[src/rtl/rowcache_miss_ctrl.sv]
`default_nettype none
// ============================================================================
// Module   : rowcache_miss_ctrl
// Purpose  : Row-cache miss handler. Owns the tag/LRU table, picks a victim,
//            writes it back if dirty, fills the requested row, pulses sync.
// Revision : 1.0  initial release
// ============================================================================
module rowcache_miss_ctrl #(
  parameter int CHWIDTH   = 5,
  parameter int ADDRWIDTH = 17
) (
  input  logic                 clk,
  input  logic                 rst,
  input  logic                 miss_req,
  input  logic [ADDRWIDTH-1:0] miss_rowid,
  input  logic                 access_valid,
  input  logic [CHWIDTH-1:0]   access_crow,
  input  logic                 access_wr,
  output logic                 sync,
  output logic [CHWIDTH-1:0]   fill_crow,
  output logic                 busy,
  output logic                 mem_req,
  output logic                 mem_we,
  output logic [ADDRWIDTH-1:0] mem_rowid,
  output logic [CHWIDTH-1:0]   mem_crow,
  input  logic                 mem_ack
);
  localparam int                 c_CHROWS  = 2 ** CHWIDTH;
  localparam logic [CHWIDTH-1:0] c_AGE_MAX = CHWIDTH'(c_CHROWS - 1);

  typedef enum logic [2:0] {
    ST_IDLE   = 3'd0,
    ST_SELECT = 3'd1,
    ST_WB     = 3'd2,
    ST_FILL   = 3'd3,
    ST_DONE   = 3'd4
  } state_t;

  state_t                 r_state, w_state_nxt;
  logic                   r_miss_q;
  logic [ADDRWIDTH-1:0]   r_rowid;
  logic [CHWIDTH-1:0]     r_victim, w_victim_nxt;
  logic [c_CHROWS-1:0]    r_valid, r_dirty;
  logic [ADDRWIDTH-1:0]   r_rowaddr [c_CHROWS];
  logic [CHWIDTH-1:0]     r_age     [c_CHROWS];
  logic [CHWIDTH-1:0]     w_age_nxt [c_CHROWS];
  logic                   r_mem_req, w_req_nxt;
  logic                   r_mem_we, w_we_nxt;
  logic [ADDRWIDTH-1:0]   r_mem_rowid, w_rowid_nxt;
  logic [CHWIDTH-1:0]     r_mem_crow, w_crow_nxt;
  logic                   w_start, w_hit, w_free;
  logic [CHWIDTH-1:0]     w_hit_row, w_free_row, w_lru_row, w_miss_row;
  logic                   w_touch_en, w_set_dirty, w_install;
  logic [CHWIDTH-1:0]     w_touch_row, w_touch_age;

  assign w_start    = (r_state == ST_IDLE) && miss_req && !r_miss_q;
  assign w_miss_row = w_free ? w_free_row : w_lru_row;

  assign busy      = (r_state != ST_IDLE);
  assign sync      = (r_state == ST_DONE);
  assign fill_crow = (r_state == ST_DONE) ? r_victim : '0;
  assign mem_req   = r_mem_req;
  assign mem_we    = r_mem_we;
  assign mem_rowid = r_mem_rowid;
  assign mem_crow  = r_mem_crow;

  // Scanning downwards leaves the lowest matching index in each candidate.
  always_comb begin
    w_hit      = 1'b0;
    w_hit_row  = '0;
    w_free     = 1'b0;
    w_free_row = '0;
    w_lru_row  = '0;
    for (int i = c_CHROWS - 1; i >= 0; i--) begin
      if (r_valid[i] && (r_rowaddr[i] == r_rowid)) begin
        w_hit     = 1'b1;
        w_hit_row = CHWIDTH'(i);
      end
      if (!r_valid[i]) begin
        w_free     = 1'b1;
        w_free_row = CHWIDTH'(i);
      end
      if (r_age[i] == c_AGE_MAX) w_lru_row = CHWIDTH'(i);
    end
  end

  always_comb begin
    w_state_nxt  = r_state;
    w_victim_nxt = r_victim;
    w_req_nxt    = r_mem_req;
    w_we_nxt     = r_mem_we;
    w_rowid_nxt  = r_mem_rowid;
    w_crow_nxt   = r_mem_crow;
    w_touch_en   = 1'b0;
    w_touch_row  = access_crow;
    w_set_dirty  = 1'b0;
    w_install    = 1'b0;
    if ((r_state != ST_DONE) && access_valid) begin
      w_touch_en  = 1'b1;
      // the victim's dirty bit belongs to the transfer in flight
      w_set_dirty = access_wr && !(((r_state == ST_WB) || (r_state == ST_FILL)) &&
                                   (access_crow == r_victim));
    end
    case (r_state)
      ST_IDLE: if (w_start) w_state_nxt = ST_SELECT;
      ST_SELECT: begin
        if (w_hit) begin
          w_victim_nxt = w_hit_row;
          w_state_nxt  = ST_DONE;
        end else begin
          w_victim_nxt = w_miss_row;
          w_req_nxt    = 1'b1;
          w_crow_nxt   = w_miss_row;
          if (!w_free && r_dirty[w_lru_row]) begin
            w_state_nxt = ST_WB;
            w_we_nxt    = 1'b1;
            w_rowid_nxt = r_rowaddr[w_lru_row];
          end else begin
            w_state_nxt = ST_FILL;
            w_we_nxt    = 1'b0;
            w_rowid_nxt = r_rowid;
          end
        end
      end
      ST_WB: begin
        if (r_mem_req && mem_ack) begin
          w_req_nxt   = 1'b0;
          w_state_nxt = ST_FILL;
        end
      end
      ST_FILL: begin
        if (!r_mem_req) begin
          w_req_nxt   = 1'b1;
          w_we_nxt    = 1'b0;
          w_rowid_nxt = r_rowid;
          w_crow_nxt  = r_victim;
        end else if (mem_ack) begin
          w_req_nxt   = 1'b0;
          w_state_nxt = ST_DONE;
        end
      end
      ST_DONE: begin
        w_state_nxt = ST_IDLE;
        w_touch_en  = 1'b1;
        w_touch_row = r_victim;
        w_install   = 1'b1;
      end
      default: w_state_nxt = ST_IDLE;
    endcase
  end

  always_comb begin
    w_touch_age = r_age[w_touch_row];
    for (int i = 0; i < c_CHROWS; i++) begin
      w_age_nxt[i] = r_age[i];
      if (w_touch_en) begin
        if (CHWIDTH'(i) == w_touch_row)  w_age_nxt[i] = '0;
        else if (r_age[i] < w_touch_age) w_age_nxt[i] = r_age[i] + 1'b1;
      end
    end
  end

  always_ff @(posedge clk) begin
    if (rst) r_state <= ST_IDLE;
    else     r_state <= w_state_nxt;
  end

  always_ff @(posedge clk) begin
    if (rst) begin
      r_miss_q    <= 1'b0;
      r_rowid     <= '0;
      r_victim    <= '0;
      r_mem_req   <= 1'b0;
      r_mem_we    <= 1'b0;
      r_mem_rowid <= '0;
      r_mem_crow  <= '0;
      r_valid     <= '0;
      r_dirty     <= '0;
      for (int i = 0; i < c_CHROWS; i++) begin
        r_rowaddr[i] <= '0;
        r_age[i]     <= CHWIDTH'(i);
      end
    end else begin
      r_miss_q    <= miss_req;
      if (w_start) r_rowid <= miss_rowid;
      r_victim    <= w_victim_nxt;
      r_mem_req   <= w_req_nxt;
      r_mem_we    <= w_we_nxt;
      r_mem_rowid <= w_rowid_nxt;
      r_mem_crow  <= w_crow_nxt;
      for (int i = 0; i < c_CHROWS; i++) r_age[i] <= w_age_nxt[i];
      if (w_set_dirty) r_dirty[access_crow] <= 1'b1;
      if (w_install) begin
        r_valid[r_victim]   <= 1'b1;
        r_dirty[r_victim]   <= 1'b0;
        r_rowaddr[r_victim] <= r_rowid;
      end
    end
  end
endmodule
`default_nettype wire
[config.mk]
export PLATFORM = ihp-sg13g2
export DESIGN_NAME = rowcache_miss_ctrl
export DESIGN_NICKNAME = d
export VERILOG_FILES = /design/src/rtl/rowcache_miss_ctrl.sv
export SDC_FILE = /design/constraint.sdc
export NUM_CORES = 2
export LEC_CHECK = 0
export BUFFER_PORTS_ARGS = -buffer_cell sg13g2_buf_2
export CORE_ASPECT_RATIO = 0.75
export CORE_MARGIN = 24
export CORE_UTILIZATION = 68
export DETAILED_ROUTE_END_ITERATION = 12
export PLACE_DENSITY = 0.84
export SYNTH_ARGS = -nofsm -noshare
export SYNTH_HDL_FRONTEND = slang
export SYNTH_SLANG_ARGS = --single-unit
[constraint.sdc]
create_clock -name clk -period 6.6 [get_ports clk]
set_clock_uncertainty 0.15 [all_clocks]
set_input_delay 0.66 -clock clk [delete_from_list [all_inputs] [get_ports clk]]
set_output_delay 0.66 -clock clk [all_outputs]
set_load 0.005 [all_outputs]
Yosys cells after proc, flatten, opt, wreduce, memory -nomap -nowiden
Memories as Yosys holds them, arrays and structs flattened.
Cells that the tools add are included.
{"block": "totals", "register_bits": 114, "mem_bits_rw": 704, "inputBits": 28, "wordCells": 615, "memories": 2}
{"block": "op_classes", "n_addsub": 32, "n_lt_le_gt_ge": 37, "eq_ne": 107, "muxes": 337, "n_bitwise": 36, "n_reduce_logical": 54}
{"memory": "r_rowaddr", "words": 32, "word_bits": 17, "read_ports": 33, "rd_clocked_by_memory_dff": 0, "write_ports": 32, "line": "44", "text": "logic [ADDRWIDTH-1:0] r_rowaddr [c_CHROWS];"}
{"memory": "r_age", "words": 32, "word_bits": 5, "read_ports": 33, "rd_clocked_by_memory_dff": 0, "write_ports": 32, "line": "45", "text": "logic [CHWIDTH-1:0] r_age [c_CHROWS];"}
{"operator": "$mux 5", "count": 231}
{"operator": "$eq 17x17->1", "count": 32}
{"operator": "$add 5x1->5 const B", "count": 32}
{"operator": "$eq 5x5->1 const B", "count": 32}
{"operator": "$lt 5x5->1", "count": 32}
{"operator": "$mux 32", "count": 3}
{"operator": "$mux 1", "count": 86}
{"operator": "$eq 5x5->1 const A", "count": 16}
{"operator": "$mux 17", "count": 4}
{"operator": "$or 32x32->32", "count": 2}
{"operator": "$logic_and 1x1->1", "count": 41}
{"operator": "$eq 4x5->1 const A", "count": 8}
{"operator": "$pmux 17 s2", "count": 1}
{"operator": "$and 32x32->32", "count": 1}
{"operator": "$not 32->32", "count": 1}
{"operator": "$or 1x1->1", "count": 32}
{"operator": "$eq 3x5->1 const A", "count": 4}
{"operator": "$lt 5x6->1 const B", "count": 3}
{"operator": "$reduce_or 17->1", "count": 1}
{"operator": "$mux 3", "count": 5}
{"operator": "$pmux 3 s4", "count": 1}
{"operator": "$demux 1 s5", "count": 2}
{"operator": "$eq 2x5->1 const A", "count": 2}
{"operator": "$ge 5x1->1 const B", "count": 2}
{"operator": "other kinds (20)", "count": 29}

Longest topological paths before layout
An unclocked memory read counts as a cell.
{"block": "depth", "depth_word": 40, "mapped_depth": 25}

Worst setup path after synthesis
No wires, ideal clock.
{"block": "synth_timing", "kind": "in2reg", "startpoint": "in access_crow[0]", "endpoint": "mem r_age[18][0]", "t_arrival_ns": 2.676, "required_time_ns": 6.323, "path_slack_ns": 3.646, "cell_stages": 19, "path_buffers": 7, "path_cell_list": "buf_2 -> o21ai_1 -> and2_1 -> buf_8 -> buf_16 -> buf_16 -> mux2_1 -> mux4_1 -> nand2_1 -> and4_1 -> buf_4 -> buf_4 -> buf_4 -> nor2_1 -> nor4_1 -> o21ai_1 -> a21oi_1 -> mux2_1 -> o21ai_1"}
{"item": "from (decl)", "line": "17", "text": "input logic [CHWIDTH-1:0] access_crow,"}
{"item": "to (decl)", "line": "45"}

==> results.sh <==
export IMPL_status="finished with violations"
export IMPL_failed_checks="max-fanout violations"
export IMPL_clock_fmax_mhz=220
export IMPL_grtUsageTotal_pct=18.2
export IMPL_cts_setup_buffers=0
export IMPL_cp_start_kind="flop"
export IMPL_rsz0062_at_grt="false"
export IMPL_critPathLaunch="r_state[1]"
export IMPL_floorplan_tapcells=0
export IMPL_crit_type="flop to flop"
export IMPL_synth_xor_area_share_pct=8.41
export IMPL_slew_headroom_pct=52.4
export IMPL_cp_arrival_ns=4.63
export IMPL_crit_required_ns=6.68
export IMPL_metal4_usage_pct=2.73
export IMPL_fp_dieW_um=489
export IMPL_p_int_mw=10.5
export IMPL_vias=54400
export IMPL_hpwlAfterDp_mm=212
export IMPL_core_region_area_um2=143000
export IMPL_n_antenna_cell=0
export IMPL_worstPathCellList="buf_1, or2_1, buf_1, buf_1, o21ai_1, nand2_1, a22oi_1, o21ai_1, or4_1, and4_1, buf_1, buf_1, buf_1, nand2_1, o21ai_1, nor4_1, a21oi_1, o21ai_1, nand3_1"
export IMPL_grt_pass1_vias=50900
export IMPL_power_leakage_nw=2810
export IMPL_finalSetupTns_ns=0
export IMPL_avgViaCountPerCell=7.23
export IMPL_crit_end="r_age[13][2]"
export IMPL_final_cells=7531
export IMPL_io_pins=59
export IMPL_grtUsagemetal3_pct=30.1
export IMPL_port_buffers=58
export IMPL_setup_viol=0
export IMPL_drive_gt1_share_pct=2.84
export IMPL_cts_buffers=120
export IMPL_critPathMostFrequentCell="buf_1"
export IMPL_fin_crit_sh_pct=69.0
export IMPL_cts_htree_levels=4
export IMPL_gp_congestion=0.638
export IMPL_setup_ws_ns=2.05
export IMPL_swShare_pct=24.2
export IMPL_ctsRootBufferMaster="buf_16"
export IMPL_yosysSeqAreaShare_pct=40.4
export IMPL_n_fill_cell=6098
export IMPL_pwr_share_seq_pct=50.0
export IMPL_grt_remaining_overflow=0
export IMPL_synth_cells=6760
export IMPL_cts_tree="done"
export IMPL_crit_fanout=8
export IMPL_hold_viol_final=0
export IMPL_total_power_mw=13.9
export IMPL_path_buf_inv=6
export IMPL_cpPeakStageDelay_ns=0.50
export IMPL_clockBufferDepth=3
export IMPL_synth_cell_type_count=40
export IMPL_synth_simple_area_share_pct=20.0
export IMPL_cp_end_kind="flop"
export IMPL_r2r_cells=19
export IMPL_cp_slowest_cell="o21ai_1"
export IMPL_hold_class="flop to flop"
export IMPL_syn_area_um2=99200
export IMPL_maxCapViolCount=0
export IMPL_wire_per_inst_um=35.8
export IMPL_place_inst=7401
export IMPL_rr_startpoint="r_state[1]"
export IMPL_ir_drop_mv=4.78
export IMPL_routed_wl_mm=269
export IMPL_clkPwrFrac_pct=31.8
export IMPL_clkSinkCount=818
export IMPL_powerDensity_nw_per_um2=128
export IMPL_cts_resized_gates=0
export IMPL_fin_nets=7551
export IMPL_die_h_um=379
export IMPL_fp_dieArea_um2=185000
export IMPL_grt_pass1_wl_mm=393
export IMPL_path_delay_family="simple AND/OR/NAND/NOR gates"
export IMPL_synth_comb_area_leader="simple AND/OR/NAND/NOR gates"
export IMPL_start_util_pct=69.3
export IMPL_fanout_violations=1
export IMPL_synth_seq_cells=818
export IMPL_busiest_layer="Metal2"
export IMPL_dr_pass1_iters=5
export IMPL_worst_hold_slack_ns=0.134
export IMPL_synth_compound_area_share_pct=15.1
export IMPL_drt_iter0_drc=5953
export IMPL_r2r_slack_ns=2.05
export IMPL_drc_errors=0
export IMPL_holdPathStages=2
export IMPL_holdBufCountCts=0
export IMPL_final_antenna_net_count=0
export IMPL_combPwrFrac_pct=18.2
export IMPL_clk_pin_slew_ns=0.03
export IMPL_synth_mux_area_fraction_pct=4.42
export IMPL_worst_r2r_endpoint="r_age[13][2]"
export IMPL_worst_slew_pin_slew_ns=1.19
export IMPL_area_growth_pct=9.34
export IMPL_antenna_found_initial=1
export IMPL_rows=86
export IMPL_period_needed_ns=4.55
export IMPL_yosysWarnings=1
export IMPL_grt_start_max_net_pins=17
export IMPL_use_metal2_pct=40.2
export IMPL_switchingPower_mw=3.35
export IMPL_clk_latency_ns=0.38
export IMPL_place_ws_ns=2.18
export IMPL_crit_cells=19
export IMPL_avgSynthCellArea_um2=14.7
export IMPL_layout_common_cells="dfrbpq_1 (818), tiehi (818), inv_1 (686)"
export IMPL_maxSlewViolCount=0
## worst register-to-register path: cells and delay by family, from the launching register on
kind | cells | stage delay (ns)
compound gates | 6 | 1.18
buf+inv | 6 | 1.11
flops | 1 | 0.21
simple gates | 7 | 1.77
## metrics by stage
| stage | utilization [%] | area, µm² |
|---|---|---|
| after floorplan | - | 105000 |
| after global placement | 71.6 | 103000 |
| after detailed placement | 71.6 | 103000 |
| after CTS | 75.7 | 108000 |
| after global routing | 75.7 | 108000 |
| final | 75.7 | 108000 |
## state kept, by name, indices dropped and copies added, names as in the netlist
register   count
mem_rowid     17
mem_req        1
r_valid       32
mem_we         1
r_dirty       32
r_rowid       17
mem_crow       5
r_miss_q       1
r_rowaddr    544
r_victim       5
r_age        160
r_state        3
## area by class of cell
cell class / instances / area (µm²) / area share, %
multi-input combinational: 4378 / 47600 / 43.9
sequential: 818 / 40100 / 36.9
tie: 818 / 5940 / 5.47
clock buffer: 130 / 5900 / 5.44
timing repair buffer: 698 / 5170 / 4.77
inverter: 689 / 3770 / 3.48
## logic make-up after synthesis
kind of cell | Yosys count
xor gates and xnor gates | 575
buffers and inverters | 1563
muxes | 210
and+or+nand+nor | 2159
other | 1
DFF | 818
AOI/OAI and AO/OA | 1434
## power by group through the flow
stage	Sequential, mW	Clock (mW)	Combinational, mW
3_5_place_dp	6.99	0	2.38
6_report	6.94	4.42	2.53
3_3_place_gp	6.98	0	2.31
2_1_floorplan	6.88	0	1.93
5_1_grt	6.94	4.56	2.67
4_1_cts	6.93	4.38	2.41
## routing by layer
| layer | vias up | share of wire, % | wire length, µm |
|---|---|---|---|
| Metal5 | - | 2.1 | 5570 |
| Metal4 | 340 | 12 | 32700 |
| Metal3 | 4354 | 45 | 122000 |
| Metal2 | 25100 | 40 | 109000 |
| Metal1 | 24600 | - | - |
## Yosys cell counts (all sizes together)
| library cell | number | area share, % |
|---|---|---|
| buf | 874 | 7.8 |
| dfrbpq | 818 | 40 |
| inv | 689 | 3.8 |
| a22oi | 670 | 7.3 |
| nand2 | 520 | 3.8 |
| xnor2 | 411 | 6.0 |
| nand3 | 325 | 3.0 |
| o21ai | 296 | 2.7 |
| a21oi | 294 | 2.7 |
| nand4 | 291 | 3.2 |
| nor2 | 214 | 1.6 |
| nor3 | 196 | 1.8 |
| mux2 | 181 | 3.3 |
| xor2 | 164 | 2.4 |
| nor4 | 140 | 1.6 |
| and2 | 133 | 1.2 |
| a221oi | 95 | 1.4 |
| a21o | 79 | 1.0 |
| nor2b | 79 | 0.72 |
| or2 | 64 | 0.59 |
| nand3b | 40 | 0.51 |
| and3 | 37 | 0.47 |
| and4 | 37 | 0.54 |
| nand2b | 35 | 0.32 |
| mux4 | 29 | 1.1 |
| or4 | 25 | 0.37 |
| or3 | 23 | 0.29 |
| tiehi | 1 | 0.0073 |
## how the worst min path moves through the flow
stage | startpoint | end | slack, ns
2_1_floorplan | r_dirty[14] | r_dirty[14] | 0.11
3_3_place_gp | r_dirty[24] | r_dirty[24] | 0.12
3_5_place_dp | r_dirty[25] | r_dirty[25] | 0.13
4_1_cts | r_dirty[25] | r_dirty[25] | 0.13
5_1_grt | r_dirty[0] | r_dirty[0] | 0.15
6_report | r_dirty[25] | r_dirty[25] | 0.13
(Power assumes the default switching activity.)
